Note: the PDK is modified. The flow below ran on IHP SG13G2 with a modified .lib file, in which the cells' delays, pin capacitances and power were randomly rescaled. The results are therefore not those of the original IHP SG13G2. The other PDK files (.lef, .gds, wire RC) are unchanged.

`config.mk`:
```
export PLATFORM = ihp-sg13g2
export DESIGN_NAME = mem_stage
export DESIGN_NICKNAME = d
export VERILOG_FILES = /design/src/rtl/mem_stage.sv
export SDC_FILE = /design/constraint.sdc
export NUM_CORES = 1
export LEC_CHECK = 0
export ABC_AREA = 1
export CAP_MARGIN = 40
export CELL_PAD_IN_SITES_DETAIL_PLACEMENT = 0
export CELL_PAD_IN_SITES_GLOBAL_PLACEMENT = 1
export CORE_UTILIZATION = 51
export DETAILED_ROUTE_END_ITERATION = 12
export DONT_BUFFER_PORTS = 1
export LIB_FILES = /design/modified/sg13g2_stdcell_typ_1p20V_25C.lib
export PLACE_DENSITY = 0.92
export SETUP_SLACK_MARGIN = 0.1
export SYNTH_ARGS = -nofsm -noshare
export SYNTH_HDL_FRONTEND = slang
export SYNTH_SLANG_ARGS = --single-unit
```
`constraint.sdc`:
```
create_clock -name clk -period 4.6 [get_ports clk]
set_input_delay 0.69 -clock clk [delete_from_list [all_inputs] [get_ports clk]]
set_output_delay 0.69 -clock clk [all_outputs]
set_load 0.1 [all_outputs]
```
`src/rtl/mem_stage.sv`:
```
// ---------------------------------------------------------------------------
// mem_stage
//
// RV32I memory stage. Takes the ex_mem pipeline register, performs a load or
// store on a req/ack data bus and produces the mem_wb register for writeback.
// Non-memory instructions pass straight through in one cycle. While a bus
// access is outstanding, or its result cannot be handed to writeback, the
// stage holds upstream by keeping rdy low.
//
// Ports
//   clk, rst     clock; synchronous active-high reset
//   en           stage enable; low kills the slot (no new request, valid=0)
//   next_rdy     writeback stage can accept mem_wb
//   ex_mem       input pipeline register (held stable while rdy=0)
//   dmem_*       data bus: req/we/addr/be/wdata out, ack/rdata/err in
//   mem_wb       output pipeline register
//   rdy          stage can accept the next ex_mem
// ---------------------------------------------------------------------------

package core;

    localparam logic [6:0] OPC_LOAD  = 7'b0000011;
    localparam logic [6:0] OPC_STORE = 7'b0100011;

    typedef struct packed {
        logic [6:0]  opcode;
        logic [2:0]  funct3;
        logic [4:0]  rd;
        logic [4:0]  rs1;
        logic [4:0]  rs2;
        logic [31:0] imm;
    } de_inst_t;

    typedef struct packed {
        logic [31:0] pc;
        logic [31:0] inst;
        de_inst_t    de_inst;
        logic [31:0] rs1_value;
        logic [31:0] rs2_value;
        logic [31:0] ex_result;
        logic        valid;
    } ex_mem_t;

    typedef struct packed {
        logic [31:0] pc;
        logic [31:0] inst;
        de_inst_t    de_inst;
        logic [31:0] wb_value;
        logic        fault;
        logic        valid;
    } mem_wb_t;

    localparam mem_wb_t mem_wb_rst = '0;

endpackage

module mem_stage #(
    parameter int unsigned TIMEOUT_CYCLES = 255
) (
    input  logic          clk,
    input  logic          rst,
    input  logic          en,
    input  logic          next_rdy,
    input  core::ex_mem_t ex_mem,
    output logic          dmem_req,
    output logic          dmem_we,
    output logic [31:0]   dmem_addr,
    output logic [3:0]    dmem_be,
    output logic [31:0]   dmem_wdata,
    input  logic          dmem_ack,
    input  logic [31:0]   dmem_rdata,
    input  logic          dmem_err,
    output core::mem_wb_t mem_wb,
    output logic          rdy
);

    localparam int CNT_W = $clog2(TIMEOUT_CYCLES + 1);
    localparam logic [CNT_W-1:0] CNT_LIMIT = CNT_W'(TIMEOUT_CYCLES);

    localparam logic [1:0] S_IDLE = 2'd0;
    localparam logic [1:0] S_WAIT = 2'd1;
    localparam logic [1:0] S_HOLD = 2'd2;

    logic [1:0]       state_q;
    logic [CNT_W-1:0] cnt_q;
    logic             live_q;       // en has stayed high since the access was issued
    logic [31:0]      hold_rdata_q;
    logic             hold_err_q;
    logic             hold_to_q;

    // ---------------- decode ----------------
    logic [31:0] addr;
    logic [1:0]  size;
    logic        is_load;
    logic        is_store;
    logic        mem_op;
    logic        misaligned;

    assign addr       = ex_mem.rs1_value + ex_mem.de_inst.imm;
    assign size       = ex_mem.de_inst.funct3[1:0];
    assign is_load    = ex_mem.de_inst.opcode == core::OPC_LOAD;
    assign is_store   = ex_mem.de_inst.opcode == core::OPC_STORE;
    assign mem_op     = ex_mem.valid && (is_load || is_store);
    // funct3[1:0]=2'b11 is not a legal RV32I size; it is treated as a word.
    assign misaligned = (size == 2'b01 && addr[0]) ||
                        (size[1] && addr[1:0] != 2'b00);

    // ---------------- bus outputs ----------------
    assign dmem_we   = is_store;
    assign dmem_addr = {addr[31:2], 2'b00};

    always_comb begin
        // NOTE: every always_comb output gets a default first, so no path can leave it unassigned and infer a latch.
        dmem_be    = 4'hF;
        dmem_wdata = ex_mem.rs2_value;
        case (size)
            2'b00: begin
                dmem_be    = 4'b0001 << addr[1:0];
                dmem_wdata = {4{ex_mem.rs2_value[7:0]}};
            end
            2'b01: begin
                dmem_be    = 4'b0011 << addr[1:0];
                dmem_wdata = {2{ex_mem.rs2_value[15:0]}};
            end
            default: ;
        endcase
    end

    always_comb begin
        dmem_req = 1'b0;
        if (!rst) begin
            case (state_q)
                S_IDLE:  dmem_req = en && mem_op && !misaligned;
                S_WAIT:  dmem_req = 1'b1;
                default: dmem_req = 1'b0;
            endcase
        end
    end

    // ---------------- completion ----------------
    // An ack at the limit count wins over the timeout.
    logic timeout;
    logic access_end;
    logic complete;

    assign timeout    = (state_q == S_WAIT) && !dmem_ack && (cnt_q == CNT_LIMIT);
    assign access_end = (state_q == S_WAIT) && (dmem_ack || timeout);

    always_comb begin
        complete = 1'b0;
        case (state_q)
            S_IDLE:  complete = en && mem_op && next_rdy && (misaligned || (dmem_req && dmem_ack));
            S_WAIT:  complete = next_rdy && access_end;
            S_HOLD:  complete = next_rdy;
            default: complete = 1'b0;
        endcase
    end

    assign rdy = !rst && en && next_rdy && (!mem_op || complete);

    function automatic logic [31:0] load_extract(input logic [31:0] word,
                                                 input logic [1:0]  ofs,
                                                 input logic [2:0]  f3);
        logic [31:0] shifted;
        shifted = word >> {ofs, 3'b000};
        case (f3)
            3'b000:  load_extract = {{24{shifted[7]}},  shifted[7:0]};
            3'b001:  load_extract = {{16{shifted[15]}}, shifted[15:0]};
            3'b100:  load_extract = {24'h0, shifted[7:0]};
            3'b101:  load_extract = {16'h0, shifted[15:0]};
            default: load_extract = word;
        endcase
    endfunction

    // Result of the access completing now: live bus values, or the hold buffer.
    logic [31:0]   rdata_sel;
    logic          err_sel;
    logic          to_sel;
    logic          fault_c;
    core::mem_wb_t wb_next;

    always_comb begin
        rdata_sel = (state_q == S_HOLD) ? hold_rdata_q : dmem_rdata;
        err_sel   = (state_q == S_HOLD) ? hold_err_q   : (dmem_req && dmem_ack && dmem_err);
        to_sel    = (state_q == S_HOLD) ? hold_to_q    : timeout;
        fault_c   = misaligned || err_sel || to_sel;

        wb_next          = core::mem_wb_rst;
        wb_next.pc       = ex_mem.pc;
        wb_next.inst     = ex_mem.inst;
        wb_next.de_inst  = ex_mem.de_inst;
        if (mem_op || state_q != S_IDLE) begin
            wb_next.wb_value = (fault_c || is_store) ? 32'h0
                             : load_extract(rdata_sel, addr[1:0], ex_mem.de_inst.funct3);
            wb_next.fault    = fault_c;
            wb_next.valid    = en && (state_q == S_IDLE || live_q);
        end else begin
            wb_next.wb_value = ex_mem.ex_result;
            wb_next.fault    = 1'b0;
            wb_next.valid    = en && ex_mem.valid;
        end
    end

    logic pass_through;
    logic bubble;

    assign pass_through = (state_q == S_IDLE) && !mem_op && next_rdy;
    assign bubble       = next_rdy && (state_q != S_HOLD) && !complete && !pass_through;

    // ---------------- state ----------------
    always_ff @(posedge clk) begin
        // NOTE: registered state uses non-blocking assignments so every flop samples pre-edge values.
        if (rst) begin
            state_q <= S_IDLE;
            cnt_q   <= '0;
            live_q  <= 1'b0;
            mem_wb  <= core::mem_wb_rst;
        end else begin
            case (state_q)
                S_IDLE: begin
                    if (dmem_req) begin
                        live_q <= 1'b1;
                        if (!dmem_ack) begin
                            state_q <= S_WAIT;
                            cnt_q   <= CNT_W'(1);
                        end else if (!next_rdy) begin
                            state_q <= S_HOLD;
                        end
                    end
                end
                S_WAIT: begin
                    if (!en) live_q <= 1'b0;
                    if (access_end) begin
                        cnt_q   <= '0;
                        state_q <= next_rdy ? S_IDLE : S_HOLD;
                    end else begin
                        cnt_q <= cnt_q + CNT_W'(1);
                    end
                end
                S_HOLD: begin
                    if (!en) live_q <= 1'b0;
                    if (next_rdy) state_q <= S_IDLE;
                end
                default: state_q <= S_IDLE;
            endcase

            if (complete || pass_through) begin
                mem_wb <= wb_next;
            end else if (bubble) begin
                mem_wb.valid <= 1'b0;
            end
        end
    end

    // Hold buffer: captures the bus result when writeback is not ready.
    // NOTE: pure data registers without reset; they are only read in HOLD, which always follows a capture.
    always_ff @(posedge clk) begin
        if ((state_q == S_IDLE && dmem_req && dmem_ack && !next_rdy) ||
            (access_end && !next_rdy)) begin
            hold_rdata_q <= dmem_rdata;
            hold_err_q   <= dmem_ack && dmem_err;
            hold_to_q    <= timeout;
        end
    end

endmodule

```
`ihp-sg13g2_excerpts/config.mk`:
```
# Some lines of ihp-sg13g2/config.mk
# A value set with ?= is a default, which the design's own settings replace.
export DONT_USE_CELLS += \
sg13g2_lgcp_1 \
sg13g2_sighold \
sg13g2_slgcp_1 \
sg13g2_dfrbp_2
export CORE_MARGIN ?= 17.5
export PLACE_DENSITY ?= 0.65
export MIN_ROUTING_LAYER    ?= Metal2
export MAX_ROUTING_LAYER    ?= Metal5
```
`ihp-sg13g2_excerpts/tech.lef`:
```
# Some lines of ihp-sg13g2/lef/sg13g2_tech.lef
LAYER Metal1
  TYPE ROUTING ;
  DIRECTION HORIZONTAL ;
  PITCH 0.42 ;
  WIDTH 0.16 ;
END Metal1
LAYER Metal2
  TYPE ROUTING ;
  DIRECTION VERTICAL ;
  PITCH 0.48 ;
  WIDTH 0.20 ;
END Metal2
LAYER Metal3
  TYPE ROUTING ;
  DIRECTION HORIZONTAL ;
  PITCH 0.42 ;
  WIDTH 0.20 ;
END Metal3
LAYER Metal4
  TYPE ROUTING ;
  DIRECTION VERTICAL ;
  PITCH 0.48 ;
  WIDTH 0.20 ;
END Metal4
LAYER Metal5
  TYPE ROUTING ;
  DIRECTION HORIZONTAL ;
  PITCH 0.42 ;
  WIDTH 0.20 ;
END Metal5
# Some lines of ihp-sg13g2/lef/sg13g2_stdcell.lef
SITE CoreSite
  CLASS CORE ;
  SIZE 0.48 BY 3.78 ;
END CoreSite
```
`ihp-sg13g2_excerpts/setRC.tcl`:
```
# Some lines of ihp-sg13g2/setRC.tcl
# Resistance in kohm and capacitance in pF, per um of wire. Final timing uses extracted values instead.
set_layer_rc -layer Metal2 -resistance 2.53519E-03 -capacitance 1.69121E-04
set_layer_rc -layer Metal3 -resistance 1.54329E-03 -capacitance 1.82832E-04
set_layer_rc -layer Metal4 -resistance 6.31424E-04 -capacitance 1.66454E-04
set_layer_rc -layer Metal5 -resistance 6.84051E-04 -capacitance 8.57431E-05
set_wire_rc -signal -resistance 2.07259E-03 -capacitance 1.73072E-04
set_wire_rc -clock -resistance 2.48603E-03 -capacitance 1.44812E-04
```
`ihp-sg13g2_excerpts/modified/cells.lib`:
```
/* modified .lib: these are not the original PDK's values */
/* An excerpt, not the whole library; the values are the modified ones that the flow read. It holds,
   for a selection of cell families, the type with the most total area after synthesis of run 1. It
   also covers part of the worst setup path after synthesis of run 1. Delay tables are given for
   some arcs of that path, cut to the rows and columns near its slews and loads. Of an arc's
   conditions, only those that set its delay on the path are kept. The other tables are samples, cut
   to their first index points. Other cells, attributes and tables are omitted. */
/* /design/modified/sg13g2_stdcell_typ_1p20V_25C.lib (modified) */
library (sg13g2_stdcell_typ_1p20V_25C) {
  delay_model : table_lookup;
  capacitive_load_unit (1,pf);
  leakage_power_unit : "1pW";
  time_unit : "1ns";
  voltage_unit : "1V";
  input_threshold_pct_fall : 50;
  input_threshold_pct_rise : 50;
  nom_voltage : 1.2;
  output_threshold_pct_fall : 50;
  output_threshold_pct_rise : 50;
  slew_lower_threshold_pct_fall : 20;
  slew_lower_threshold_pct_rise : 20;
  slew_upper_threshold_pct_fall : 80;
  slew_upper_threshold_pct_rise : 80;
  power_lut_template (POWER_7x7ds1) {
    variable_1 : input_transition_time;
    variable_2 : total_output_net_capacitance;
  }
  lu_table_template (TIMING_DELAY_7x7ds1) {
    variable_1 : input_net_transition;
    variable_2 : total_output_net_capacitance;
  }
  power_lut_template (passive_POWER_7x1ds1) {
    variable_1 : input_transition_time;
  }
  cell (sg13g2_a21oi_1) {
    area : 9.072;
    cell_leakage_power : 67.5414;
    pin (Y) {
      direction : "output";
      function : "!((A1*A2)+B1)";
      internal_power () {
        related_pin : "B1";
        rise_power (POWER_7x7ds1) {
          index_1 ("0.0186, 0.0966");
          index_2 ("0.001, 0.0234, 0.039");
          values ( \
            "0.00260164, 0.00312072, 0.00307284", \
            "0.00253268, 0.00283201, 0.00288773" \
          );
        }
      }
    }
    pin (A1) {
      direction : "input";
      capacitance : 0.00418935;
    }
    pin (A2) {
      direction : "input";
      capacitance : 0.00423879;
    }
    pin (B1) {
      direction : "input";
      capacitance : 0.00400082;
    }
  }
  cell (sg13g2_a22oi_1) {
    area : 10.8486;
    pin (Y) {
      direction : "output";
      function : "!((A1*A2)+(B1*B2))";
      timing () {
        related_pin : "A2";
        timing_sense : negative_unate;
        timing_type : combinational;
        when : "(A1 * B1)";
        cell_rise (TIMING_DELAY_7x7ds1) {
          index_1 ("0.0186, 0.0966");
          index_2 ("0.001, 0.0234");
          values ( \
            "0.0534105, 0.167188", \
            "0.0795504, 0.196577" \
          );
        }
      }
    }
    pin (A1) {
      direction : "input";
      capacitance : 0.00431402;
    }
    pin (A2) {
      direction : "input";
      capacitance : 0.00430301;
    }
    pin (B1) {
      direction : "input";
      capacitance : 0.00422264;
    }
    pin (B2) {
      direction : "input";
      capacitance : 0.00419139;
    }
  }
  cell (sg13g2_and2_1) {
    area : 9.072;
    cell_leakage_power : 163.756;
    pin (X) {
      direction : "output";
      function : "(A*B)";
      timing () {
        related_pin : "A";
        timing_sense : positive_unate;
        timing_type : combinational;
        cell_rise (TIMING_DELAY_7x7ds1) {
          index_1 ("0.0186, 0.0966, 0.174");
          index_2 ("0.001, 0.0234, 0.039");
          values ( \
            "0.0662975, 0.135082, 0.178785", \
            "0.0984872, 0.168245, 0.211872", \
            "0.119611, 0.190195, 0.234048" \
          );
        }
      }
    }
    pin (A) {
      direction : "input";
      capacitance : 0.00325448;
    }
    pin (B) {
      direction : "input";
      capacitance : 0.00324623;
    }
  }
  cell (sg13g2_buf_16) {
    area : 45.36;
    cell_leakage_power : 1357.68;
    pin (X) {
      direction : "output";
      function : "A";
    }
    pin (A) {
      direction : "input";
      capacitance : 0.0225059;
    }
  }
  cell (sg13g2_buf_8) {
    area : 23.5872;
    pin (X) {
      direction : "output";
      function : "A";
      timing () {
        related_pin : "A";
        timing_sense : positive_unate;
        timing_type : combinational;
        cell_fall (TIMING_DELAY_7x7ds1) {
          index_1 ("0.0186, 0.0966, 0.174");
          index_2 ("0.001, 0.1872, 0.312");
          values ( \
            "0.0680841, 0.138871, 0.177446", \
            "0.108214, 0.180307, 0.218947", \
            "0.134932, 0.209362, 0.248019" \
          );
        }
      }
    }
    pin (A) {
      direction : "input";
      capacitance : 0.0113068;
    }
  }
  cell (sg13g2_dfrbpq_1) {
    area : 48.9888;
    cell_leakage_power : 301.204;
    pin (Q) {
      direction : "output";
      function : "IQ";
      timing () {
        related_pin : "CLK";
        timing_sense : non_unate;
        timing_type : rising_edge;
        cell_rise (TIMING_DELAY_7x7ds1) {
          index_1 ("0.0186, 0.0966");
          index_2 ("0.001, 0.0234, 0.039");
          values ( \
            "0.157875, 0.223772, 0.267521", \
            "0.195822, 0.262299, 0.306165" \
          );
        }
      }
    }
    pin (CLK) {
      direction : "input";
      capacitance : 0.00265889;
      internal_power () {
        rise_power (passive_POWER_7x1ds1) {
          index_1 ("0.0186, 0.0966");
          values ( \
            "0.0107154, 0.0103407" \
          );
        }
      }
    }
    pin (D) {
      direction : "input";
      capacitance : 0.00136284;
    }
    pin (RESET_B) {
      direction : "input";
      capacitance : 0.00488319;
    }
    ff (IQ,IQN) {
      clear : "RESET_B'";
      clocked_on : "CLK";
      next_state : "D";
    }
  }
  cell (sg13g2_inv_1) {
    area : 5.4432;
    cell_leakage_power : 76.8639;
    pin (Y) {
      direction : "output";
      function : "!(A)";
    }
    pin (A) {
      direction : "input";
      capacitance : 0.00332624;
    }
  }
  cell (sg13g2_inv_4) {
    area : 10.8864;
    pin (Y) {
      direction : "output";
      function : "!(A)";
      timing () {
        related_pin : "A";
        timing_sense : negative_unate;
        timing_type : combinational;
        cell_fall (TIMING_DELAY_7x7ds1) {
          index_1 ("0.0186, 0.0966, 0.174");
          index_2 ("0.001, 0.0936");
          values ( \
            "0.0123611, 0.0548069", \
            "0.024305, 0.0894345", \
            "0.0303498, 0.115237" \
          );
        }
      }
    }
    pin (A) {
      direction : "input";
      capacitance : 0.0130165;
    }
  }
  cell (sg13g2_mux2_1) {
    area : 18.144;
    cell_leakage_power : 209.388;
    pin (X) {
      direction : "output";
      function : "(!S*A0)+(S*A1)";
      timing () {
        related_pin : "A0";
        timing_sense : positive_unate;
        timing_type : combinational;
        cell_rise (TIMING_DELAY_7x7ds1) {
          index_1 ("0.0186, 0.0966");
          index_2 ("0.001, 0.0234");
          values ( \
            "0.0536561, 0.101618", \
            "0.0777754, 0.125964" \
          );
        }
      }
    }
    pin (A0) {
      direction : "input";
      capacitance : 0.00308641;
    }
    pin (A1) {
      direction : "input";
      capacitance : 0.00320192;
    }
    pin (S) {
      direction : "input";
      capacitance : 0.00560584;
    }
  }
  cell (sg13g2_nand2_1) {
    area : 7.2576;
    cell_leakage_power : 47.1224;
    pin (Y) {
      direction : "output";
      function : "!(A*B)";
    }
    pin (A) {
      direction : "input";
      capacitance : 0.00285707;
    }
    pin (B) {
      direction : "input";
      capacitance : 0.00294834;
    }
  }
  cell (sg13g2_nand2_2) {
    area : 10.8864;
    pin (Y) {
      direction : "output";
      function : "!(A*B)";
      timing () {
        related_pin : "A";
        timing_sense : negative_unate;
        timing_type : combinational;
        cell_fall (TIMING_DELAY_7x7ds1) {
          index_1 ("0.174, 0.3294, 0.6408");
          index_2 ("0.001, 0.0468");
          values ( \
            "0.0513905, 0.174967", \
            "0.0648852, 0.223054", \
            "0.0844398, 0.294721" \
          );
        }
      }
    }
    pin (A) {
      direction : "input";
      capacitance : 0.0055357;
    }
    pin (B) {
      direction : "input";
      capacitance : 0.005656;
    }
  }
  cell (sg13g2_nor2_1) {
    area : 7.2576;
    cell_leakage_power : 55.5587;
    pin (Y) {
      direction : "output";
      function : "!(A+B)";
      internal_power () {
        related_pin : "B";
        rise_power (POWER_7x7ds1) {
          index_1 ("0.0186, 0.0966");
          index_2 ("0.001, 0.0234");
          values ( \
            "0.00173909, 0.00206437", \
            "0.00167415, 0.00186717" \
          );
        }
      }
    }
    pin (A) {
      direction : "input";
      capacitance : 0.00328393;
    }
    pin (B) {
      direction : "input";
      capacitance : 0.00315258;
    }
  }
  cell (sg13g2_nor2_2) {
    area : 10.8864;
    pin (Y) {
      direction : "output";
      function : "!(A+B)";
      timing () {
        related_pin : "A";
        timing_sense : negative_unate;
        timing_type : combinational;
        cell_rise (TIMING_DELAY_7x7ds1) {
          index_1 ("0.0186, 0.0966");
          index_2 ("0.001, 0.0234, 0.039");
          values ( \
            "0.0232428, 0.0626598, 0.0894204", \
            "0.0370096, 0.0807698, 0.108" \
          );
        }
      }
    }
    pin (A) {
      direction : "input";
      capacitance : 0.00626759;
    }
    pin (B) {
      direction : "input";
      capacitance : 0.00605267;
    }
  }
  cell (sg13g2_o21ai_1) {
    area : 9.072;
    cell_leakage_power : 82.316;
    pin (Y) {
      direction : "output";
      function : "!((A1+A2)*B1)";
      timing () {
        related_pin : "A1";
        timing_sense : negative_unate;
        timing_type : combinational;
        cell_rise (TIMING_DELAY_7x7ds1) {
          index_1 ("0.0186, 0.0966, 0.174");
          index_2 ("0.001, 0.0234, 0.039");
          values ( \
            "0.0494627, 0.165484, 0.244928", \
            "0.0705577, 0.189464, 0.269117", \
            "0.0842742, 0.209986, 0.289931" \
          );
        }
      }
    }
    pin (A1) {
      direction : "input";
      capacitance : 0.00458531;
    }
    pin (A2) {
      direction : "input";
      capacitance : 0.00454322;
    }
    pin (B1) {
      direction : "input";
      capacitance : 0.0043651;
    }
  }
  cell (sg13g2_tiehi) {
    area : 7.2576;
    cell_leakage_power : 62.1307;
    pin (L_HI) {
      direction : "output";
      function : "1";
    }
  }
  cell (sg13g2_xor2_1) {
    area : 14.5152;
    cell_leakage_power : 223.629;
    pin (X) {
      direction : "output";
      function : "(A^B)";
      timing () {
        related_pin : "A";
        timing_sense : non_unate;
        timing_type : combinational;
        cell_rise (TIMING_DELAY_7x7ds1) {
          index_1 ("0.0186, 0.0966, 0.174");
          index_2 ("0.001, 0.0234, 0.039");
          values ( \
            "0.0587262, 0.190667, 0.281033", \
            "0.0873396, 0.223767, 0.314427", \
            "0.10485, 0.25163, 0.343049" \
          );
        }
      }
    }
    pin (A) {
      direction : "input";
      capacitance : 0.00540055;
    }
    pin (B) {
      direction : "input";
      capacitance : 0.00482747;
    }
  }
}
```
Results with the modified .lib:
; Cells and area after synthesis of run 1, for the excerpt's cell types
[synth_cell_usage]
columns = lib_cell, count, total_area_um2
row1 = dfrbpq_1, 200, 9797.8
row2 = nor2_1, 353, 2561.9
row3 = a21oi_1, 125, 1134.0
row4 = nor2_2, 104, 1132.2
row5 = inv_1, 149, 811.0
row6 = buf_16, 12, 544.3
row7 = o21ai_1, 59, 535.2
row8 = nand2_1, 70, 508.0
row9 = buf_8, 21, 495.3
row10 = a22oi_1, 33, 358.0
row11 = xor2_1, 20, 290.3
row12 = and2_1, 6, 54.4
row13 = nand2_2, 3, 32.7
row14 = mux2_1, 1, 18.1
row15 = inv_4, 1, 10.9
row16 = tiehi, 1, 7.3
row17 = types not in the excerpt (21), 392, 3982.6
row18 = all cells, 1550, 22274.1

; Worst setup path after synthesis of run 1, arc by arc
; Ideal clock, no wire load.
[synth_launch]
path_type = input to output
input_arrival_ns = 0.6900
[synth_arcs]
columns = lib_cell, arc, edge_in_out, in_slew_ns, load_cap_pF, cell_delay_ns
row1 = buf_8, A -> X, fall -> fall, 0.0000, 0.0349, 0.0713
row2 = nor2_2, A -> Y, fall -> rise, 0.0302, 0.0282, 0.0736
row3 = inv_4, A -> Y, rise -> fall, 0.0784, 0.0396, 0.0465
row4 = a22oi_1, A2 -> Y, fall -> rise, 0.0348, 0.0153, 0.1320
row5 = a21oi_2, A1 -> Y, rise -> fall, 0.1448, 0.0089, 0.0834
row6 = nor2_2, B -> Y, fall -> rise, 0.0576, 0.1118, 0.2202
row7 = nand2_2, A -> Y, rise -> fall, 0.2774, 0.0042, 0.0707
row8 = a21oi_1, A1 -> Y, fall -> rise, 0.0544, 0.0032, 0.0627
row9 = nor3_1, C -> Y, rise -> fall, 0.0530, 0.0055, 0.0272
row10 = nor2_1, B -> Y, fall -> rise, 0.0345, 0.0076, 0.0472
row11 = nor2_1, B -> Y, rise -> fall, 0.0494, 0.0030, 0.0211
row12 = nor4_1, D -> Y, fall -> rise, 0.0157, 0.1000, 0.7311
[synth_capture]
t_arrival_ns = 2.2769
required_ns = 3.9100
path_slack_ns = 1.6331

Results with the modified .lib:
==> results of run 1 <==
-- how the worst max path moves through the flow --
stage | startpoint | to | slack [ns] | cells after the start
3_5_place_dp | ex_mem[98] | dmem_addr[28] | 1.48 | 30
3_3_place_gp | ex_mem[98] | dmem_addr[28] | 1.53 | 30
6_report | ex_mem[98] | dmem_addr[28] | 1.48 | 30
2_1_floorplan | ex_mem[144] | rdy | 1.63 | 12
5_1_grt | ex_mem[98] | dmem_addr[28] | 1.36 | 30
4_1_cts | ex_mem[98] | dmem_addr[28] | 1.48 | 30
-- registers in the layout, indices dropped and copies added, names as in the netlist --
signal	flops
hold_rdata_q	32
cnt_q	8
mem_wb	155
hold_to_q	1
live_q	1
hold_err_q	1
state_q	2
-- worst max-delay path, delay by kind of cell --
family / cells / cell delay [ns]
simple gates: 29 / 1.06
xor+xnor: 1 / 0.67
-- layer usage --
layer	part of all wire	global-route usage	routed length (um)
Metal5	0.000055	0	3
Metal4	0.033	0.00256	1770
Metal3	0.47	0.192	25300
Metal2	0.50	0.277	27200
-- final cells by class --
type	count	area, um^2	area share
multi-input combinational	1094	9980	0.410
sequential	200	9800	0.402
clock buffer	57	1560	0.0642
tie	202	1470	0.0602
inverter	155	869	0.0357
timing repair buffer	93	675	0.0277
-- power by group through the flow --
stage	registers (mW)	logic [mW]	clock network (mW)
after floorplan	2.77	0.610	0
after global placement	2.81	0.616	0
after detailed placement	2.81	0.626	0
after CTS	2.79	0.628	1.55
after global routing	2.80	0.682	1.62
final	2.79	0.631	1.53
-- cell families after synthesis --
group                  after synthesis  synth area share
AO/OA/AOI/OAI                      252             0.113
XOR/XNOR                            36            0.0235
buffers and inverters              254             0.111
flip-flops                         200             0.440
multiplexers                         1          0.000815
other                                2          0.000652
AND/OR/NAND/NOR                    805             0.311
-- cell usage in the layout (no fill, tap or decap), types with 33 or more instances in the layout --
cell type,instances
a21oi_1,125
a22oi_1,33
buf_1,101
buf_8,33
dfrbpq_1,200
inv_1,149
nand2_1,70
nor2_1,353
nor2_2,104
nor2b_2,37
nor3_1,166
o21ai_1,59
tiehi,200
==> metrics.cfg, run 1 <==
[outcome]
status=finished, violations left
violations=max-fanout violations

[sta]
setup_tns_ns=0
tightestPinTransition_ns=0.899
slew_viol_final=0
setup_viol=0
hold_viol=0
finalCritPeriodShare=0.679
fin_worst_skew_ns=0.0104
slew_headroom=0.641
fanout_violations=1
fin_ws_ns=1.48
rsz0062_at_grt=no
hold_slack_ns=0.269
max_freq_mhz=320
fin_crit_ns=3.12

[floorplan]
start_util=0.524
die_height_um=244
taps=0
chipWidth_um=244
die_area_um2=59500
core_um2=42500
rows=54
ios=482

[detailed_routing]
dr.first_iter.drc_count=674
postRouteAntennaNets=0
wire_per_inst_um=30.1
num_vias=10700
drc_errors=0
wl_um=54300
drt_first_pass_iters=4
viasPerCell=5.93

[clock_network]
path_clk_slew_ns=0.03
hold_buffers=0
cts_root_buf=buf_8
h-tree-depth=5
cts_resized=0
clk_latency_ns=0.46
cts.repair_timing.setup_buffer_count=0
cts_tree=done
numCtsBuffers=49
clock_path_buffers=3
cts.sinks=200

[pwr]
switching_share=0.294
finalPower_mw=4.95
clock_power_share=0.309
power.internal_mw=3.49
p_leak_nw=1230
p_comb_frac=0.127
ir_drop_v=0.00170
power.switching_mw=1.46
p_per_area_nw_per_um2=203
power_frac_seq=0.563

[global_routing]
overflow=0
grt_use_total=0.116
grt_pass1_wl_um=78300
grt_pass1_vias=10600
grt_start_max_net_pins=168
antenna_found_initial=0

[synth]
synth_area_um2=22300
ys_top_cells_by_count=nor2_1, dfrbpq_1, nor3_1
ys_seq_elements=200
syn-instance-count=1550
synth_most_common_cell=nor2_1
yosysUniqueCellTypes=37
yosysSeqAreaShare=0.440
avgSynthCellArea_um2=14.4
synthFlopType=dfrbpq_1
yosysTopAreaCell=dfrbpq_1
yosysWarnings=1
synth.top_cell.area_share=0.440
synth.area.top_cells=dfrbpq_1, nor2_1, nor3_1

[cells_and_area]
fin_cells=1801
areaGrowthSynthToFinish_pct=9.32
nFillCells=2410
fin_area_um2=24400
final_nets=2051
diodes=0
drive_above_1_share=0.114
postLayoutCoreUtil=0.573

[setup_path]
r2r_cells=17
r2r-start=state_q[1]
crit_top_cell=nor2b_2
path_class=input port to output port
crit_slowest_cell=xor2_1
critPathLaunchType=input port
cp.arrival_ns=2.43
end_kind=output port
critical-path-max-stage-delay_ns=0.67
r2r_end=mem_wb[49]
r2r_slack_ns=2.25
critPathMaxFanout=4
cp.required_ns=3.91

[worst_hold_path]
hold_end=cnt_q[5]
holdPathStages=2
holdCritStartpoint=cnt_q[5]
hold_class=register to register

[placement]
dp_hpwl_um=45200
finalWeightedCongestion=0.609
placed_cells=1744
portBuffers=0
placed_cell_area_um2=22800
dp_slack_ns=1.48

[job]
drv_cap=0

No activity file was read; power rests on OpenSTA's default activity.
==> run 2: changes to the inputs <==
ABC_AREA = 0   (was 1)
CORE_UTILIZATION = 49   (was 51)
PLACE_DENSITY = 0.87   (was 0.92)
clock period = 3.3 ns   (was 4.6 ns; I/O delays follow)
Results with the modified .lib:
==> metrics.cfg, run 2 <==
[outcome]
status=finished, violations left
violations=max-fanout violations

[cells_and_area]
diodes=0  ; unchanged
fin_area_um2=24400  ; unchanged
top_register=mem_wb
areaGrowthSynthToFinish_pct=13.3
final_nets=1746  ; -15%
drive_above_1_share=0.0475  ; -0.0664
reg_top3=mem_wb: 155 flops, hold_rdata_q: 32 flops, cnt_q: 8 flops
largest_reg_flops=155  ; unchanged
mostFrequentLayoutCells=dfrbpq_1, tiehi, mux2_1
nFillCells=2341  ; -2.9%
postLayoutCoreUtil=0.561  ; -0.0117

[detailed_routing]
postRouteAntennaNets=0  ; unchanged
drt_first_pass_iters=5  ; +1
wire_per_inst_um=34.2  ; +14%
drc_errors=0  ; unchanged
dr.first_iter.drc_count=514  ; -24%
wl_um=51200  ; -5.7%
num_vias=9407  ; -12%
viasPerCell=6.29  ; +6.0%

[floorplan]
core_um2=43400  ; +2.1%
start_util=0.495  ; -0.0289
taps=0  ; unchanged
ios=482  ; unchanged
chipWidth_um=244  ; +0.17%
die_height_um=244  ; +0.17%
die_area_um2=59700  ; +0.33%
rows=55  ; +1.9%

[setup_path]
cp-endpoint=dmem_addr[31]
path_depth=13  ; -57%
r2r_end=mem_wb[137]
end_kind=output port
crit_slowest_cell=a221oi_1
critPathLaunchType=input port
path_buf_inv=2  ; +2
path_class=input port to output port
cp.required_ns=2.80  ; -1.11 ns
critical-path-top-delay-family=compound AO/OA/AOI/OAI gates
worstPathCellList=xor2_1, nand2_2, or4_1, a221oi_1, a221oi_1, buf_2, a221oi_1, a22oi_1, a221oi_1, nor3_1, o21ai_1, xnor2_1, buf_2
cp.arrival_ns=2.55  ; +0.12 ns
r2r-start=cnt_q[0]
critPathMaxFanout=5  ; +1
critical-path-max-stage-delay_ns=0.36  ; -0.31 ns
crit_start=ex_mem[113]
r2r_slack_ns=1.10  ; -1.15 ns
crit_top_cell=a221oi_1
r2r_cells=14  ; -3

[clock_network]
cts_root_buf=buf_8
cts_tree=done
clk_latency_ns=0.46  ; about the same
clock_path_buffers=3  ; unchanged
cts.sinks=200  ; unchanged
path_clk_slew_ns=0.03  ; about the same
h-tree-depth=5  ; unchanged
numCtsBuffers=49  ; unchanged
hold_buffers=0  ; unchanged

[global_routing]
grt_start_max_net_pins=169  ; +0.60%
grt_use_total=0.109  ; -0.00707
grt_pass1_wl_um=73900  ; -5.6%
antenna_found_initial=0  ; unchanged
overflow=0  ; unchanged
grt_pass1_vias=9521  ; -9.9%

[sta]
setup_tns_ns=0  ; unchanged
setup_viol=0  ; unchanged
fin_worst_skew_ns=0.00871  ; -0.00164 ns
fanout_violations=1  ; unchanged
hold_viol=0  ; unchanged
tightestPinTransition_ns=0.923  ; +0.0241 ns
max_freq_mhz=329
fin_ws_ns=0.257  ; -1.22 ns
slew_viol_final=0  ; unchanged
fin_crit_ns=3.04
finalCritPeriodShare=0.922
slew_headroom=0.632  ; -0.00962
rsz0062_at_grt=no

[synth]
synth_area_um2=21500  ; -3.6%
yosysUniqueCellTypes=33  ; -11%
synth_most_common_cell=dfrbpq_1
yosysSeqAreaShare=0.456  ; +0.0162
ys_top_cells_by_count=dfrbpq_1, mux2_1, nor2b_1
yosysWarnings=1  ; unchanged
avgSynthCellArea_um2=17.4  ; +21%
ys_seq_elements=200  ; unchanged
yosysTopAreaCell=dfrbpq_1
synth.top_cell.area_share=0.456  ; +0.0162
synth.area.top_cells=dfrbpq_1, mux2_1, nor2b_1
syn-instance-count=1233  ; -20%
synthFlopType=dfrbpq_1

[placement]
finalWeightedCongestion=0.610  ; +0.18%
placed_cell_area_um2=22800  ; about the same
portBuffers=0  ; unchanged
dp_hpwl_um=41500  ; -8.3%
dp_slack_ns=0.267  ; -1.22 ns

[pwr]
ir_drop_v=0.00635  ; +270%
p_per_area_nw_per_um2=283  ; +39%
p_leak_nw=1330  ; +8.3%

[worst_hold_path]
hold_class=input port to register

[job]
drv_cap=0  ; unchanged

[run 2: how the worst min path moves through the flow]
stage,from,slack (ns),cells past startpoint,to
floorplan,hold_rdata_q[31],0.27,1,hold_rdata_q[31]
global placement,hold_rdata_q[8],0.28,1,hold_rdata_q[8]
detailed placement,hold_rdata_q[15],0.28,1,hold_rdata_q[15]
CTS,dmem_rdata[2],0.11,1,hold_rdata_q[2]
global route,dmem_rdata[10],0.09,1,hold_rdata_q[10]
finish,rst,0.1,1,mem_wb[85]
[run 2: layout make-up]
class                           instances  area [um^2]  share of cell area
Multi-Input combinational cell        907        10600               0.435
Sequential cell                       200         9800               0.402
Clock buffer                           57         1560              0.0642
Tie cell                              202         1470              0.0602
Timing Repair Buffer                  102          791              0.0325
Inverter                               28          152             0.00626
[run 2: routing by layer]
metal	vias to the layer above	GRT usage	routed length [um]
Metal4	4	0.00146	1330
Metal1	4737	-	-
Metal3	237	0.181	23600
Metal2	4429	0.261	26200
Metal5	-	0	94
[run 2: repair_timing]
action | 4_1_cts | 5_1_grt
endpoints found under the setup margin | 0 | 1
gates resized for setup | 0 | 0
endpoints found under the hold margin | 0 | 0
setup buffers | 0 | 2
[run 2: where the power goes]
part	switching (mW)	internal [mW]
clock network	0.852	1.31
registers	0.456	3.33
logic	0.679	0.271
total	1.99	4.92
[run 2: worst reg2reg max path, delay by kind of cell (launching register included)]
| kind | cells | stage delay [ns] |
|---|---|---|
| flops | 1 | 0.22 |
| compound gates | 3 | 0.32 |
| simple gates | 5 | 0.67 |
| mux | 1 | 0.13 |
| buf+inv | 5 | 0.74 |
[run 2: kinds of logic (layout without fill, tap and decap cells)]
group	after synthesis	after routing	share of synthesized area
other	2	202	0.000676
muxes	198	198	0.167
DFF	200	200	0.456
xor gates and xnor gates	64	64	0.0432
and+or+nand+nor	435	435	0.176
AOI/OAI and AO/OA	210	210	0.106
buffers and inverters	124	187	0.0508
[run 2: stage by stage]
step	total power, mW	hold WS [ns]	std cells
floorplan	4.64	0.269	1433
global placement	4.75	0.276	1436
detailed placement	4.76	0.277	1437
CTS	6.93	0.109	1494
global route	7.10	0.0916	1496
finish	6.90	0.0966	1496
==> run 3: changes to the inputs <==
CORE_UTILIZATION = 53   (was 49)
PLACE_DENSITY = 0.93   (was 0.87)
clock period = 3.5 ns   (was 3.3 ns; I/O delays follow)
Results with the modified .lib:
==> metrics.cfg, run 3 (synthesis results as in run 2) <==
[outcome]
status=finished, violations left
violations=max-fanout violations

[detailed_routing]
drt_first_pass_iters=5  ; unchanged
wl_metal3_um=23300  ; -1.1%
metal4_length_um=1560  ; +17%
metal2_length_um=26000  ; -0.61%
postRouteAntennaNets=0  ; unchanged
num_vias=9307  ; -1.1%
dr.first_iter.drc_count=627  ; +22%
viasPerCell=6.21  ; -1.3%
drc_errors=0  ; unchanged
wl_um=51000  ; -0.44%
wire_per_inst_um=34.0  ; -0.64%
dr.max_layer_used=Metal5

[cells_and_area]
diodes=0  ; unchanged
drive_above_1_share=0.0427  ; -0.00476
fin_cells=1499  ; +0.20%
areaGrowthSynthToFinish_pct=13.3  ; about the same
mostFrequentLayoutCells=dfrbpq_1, tiehi, mux2_1
postLayoutCoreUtil=0.617  ; +0.0564
top_register=mem_wb
reg_top3=mem_wb: 155 flops, hold_rdata_q: 32 flops, cnt_q: 8 flops
final_nets=1749  ; +0.17%
largest_reg_flops=155  ; unchanged

[global_routing]
grt_pass1_vias=9421  ; -1.1%
grt_use_total=0.116  ; +0.00664
grt_pass1_wl_um=73200  ; -0.98%
overflow=0  ; unchanged
grt_start_max_net_pins=169  ; unchanged
antenna_found_initial=0  ; unchanged

[setup_path]
critPathLaunchType=input port
path_class=input port to output port
cp.arrival_ns=2.57  ; +0.02 ns
critPathMaxFanout=5  ; unchanged
cp.required_ns=2.97  ; +0.17 ns
r2r_cells=14  ; unchanged
end_kind=output port

[placement]
placed_cells=1442  ; +0.35%
dp_hpwl_um=41700  ; +0.53%
finalWeightedCongestion=0.615  ; +0.87%
portBuffers=0  ; unchanged

[pwr]
p_leak_nw=1060  ; -20%
switching_share=0.286  ; -0.00209
p_comb_frac=0.138  ; about the same
p_per_area_nw_per_um2=266  ; -6.0%
clock_power_share=0.312  ; -0.002
power_frac_seq=0.550  ; about the same
power.switching_mw=1.85  ; -6.7%
ir_drop_v=0.00385  ; -39%
power.internal_mw=4.63  ; -5.7%

[job]
drv_cap=0  ; unchanged

[sta]
fin_worst_skew_ns=0.00775  ; -0.000957 ns
hold_viol=0  ; unchanged
setup_viol=0  ; unchanged
fin_crit_ns=3.09
rsz0062_at_grt=no
hold_slack_ns=0.125  ; +0.0282 ns
tightestPinTransition_ns=0.967  ; +0.0436 ns
slew_viol_final=0  ; unchanged
fanout_violations=1  ; unchanged
max_freq_mhz=323
setup_tns_ns=0  ; unchanged
slew_headroom=0.614  ; -0.0174
finalCritPeriodShare=0.884

[floorplan]
taps=0  ; unchanged
core_um2=39400  ; -9.1%
die_height_um=236  ; -3.3%
die_area_um2=55900  ; -6.5%
start_util=0.545  ; +0.0498
rows=52  ; -5.5%
ios=482  ; unchanged
chipWidth_um=236  ; -3.3%

[clock_network]
path_clk_slew_ns=0.03  ; about the same
cts_tree=done
cts_resized=0  ; unchanged
cts_root_buf=buf_8
clk_latency_ns=0.46  ; about the same
cts.repair_timing.setup_buffer_count=0  ; unchanged
numCtsBuffers=49  ; unchanged
cts.sinks=200  ; unchanged
h-tree-depth=5  ; unchanged
hold_buffers=0  ; unchanged
clock_path_buffers=3  ; unchanged

[worst_hold_path]
hold_class=input port to register
holdPathStages=1  ; unchanged

-- run 3: changes by cell type in the layout (fill, tap and decap cells not counted) --
cell,previous run,this run
buf_1,90,100
buf_2,19,13
buf_8,34,33
-- run 3: stage by stage --
| step | worst slack (ns) | power (mW) | area [um^2] |
|---|---|---|---|
| 2_1_floorplan | 0.490 | 4.38 | 22900 |
| 3_3_place_gp | 0.513 | 4.48 | 22800 |
| 3_5_place_dp | 0.430 | 4.49 | 22800 |
| 4_1_cts | 0.426 | 6.51 | 24300 |
| 5_1_grt | 0.215 | 6.67 | 24300 |
| 6_report | 0.407 | 6.49 | 24300 |
-- run 3: power groups by stage --
stage | registers [mW] | logic (mW) | clock network (mW)
after global routing | 3.58 | 0.948 | 2.14
after detailed placement | 3.60 | 0.885 | 0
after floorplan | 3.56 | 0.816 | 0
after CTS | 3.57 | 0.888 | 2.05
final | 3.57 | 0.894 | 2.02
after global placement | 3.60 | 0.877 | 0
-- run 3: critical path, stage by stage --
cell	delay, ns
a22oi_1	0.16
nor3_1	0.09
o21ai_1	0.10
nand2_1	0.12
a221oi_1	0.37
a221oi_1	0.30
o21ai_1	0.22
a221oi_1	0.13
nor3_1	0.13
o21ai_1	0.07
xnor2_1	0.09
buf_2	0.26
-- run 3: layout make-up --
type | instances | area, um^2
Fill cell | 2011 | 15100
Multi-Input combinational cell | 907 | 10600
Sequential cell | 200 | 9800
Clock buffer | 57 | 1560
Tie cell | 202 | 1470
Timing Repair Buffer | 105 | 786
Inverter | 28 | 152
-- run 3: metal layers --
| metal | vias to the layer above | global-route usage |
|---|---|---|
| Metal1 | 4749 | - |
| Metal2 | 4325 | 0.275 |
| Metal4 | 4 | 0.00444 |
| Metal5 | - | 0 |
| Metal3 | 229 | 0.190 |
-- run 3: path summary, 6_finish.rpt --
kind                            slack (ns)             start               end
worst max register to register        1.35          cnt_q[0]        mem_wb[11]
worst min-delay path                  0.12               rst       mem_wb[122]
worst min register to register        0.29  hold_rdata_q[10]  hold_rdata_q[10]
worst max-delay path                  0.41        ex_mem[66]     dmem_addr[31]
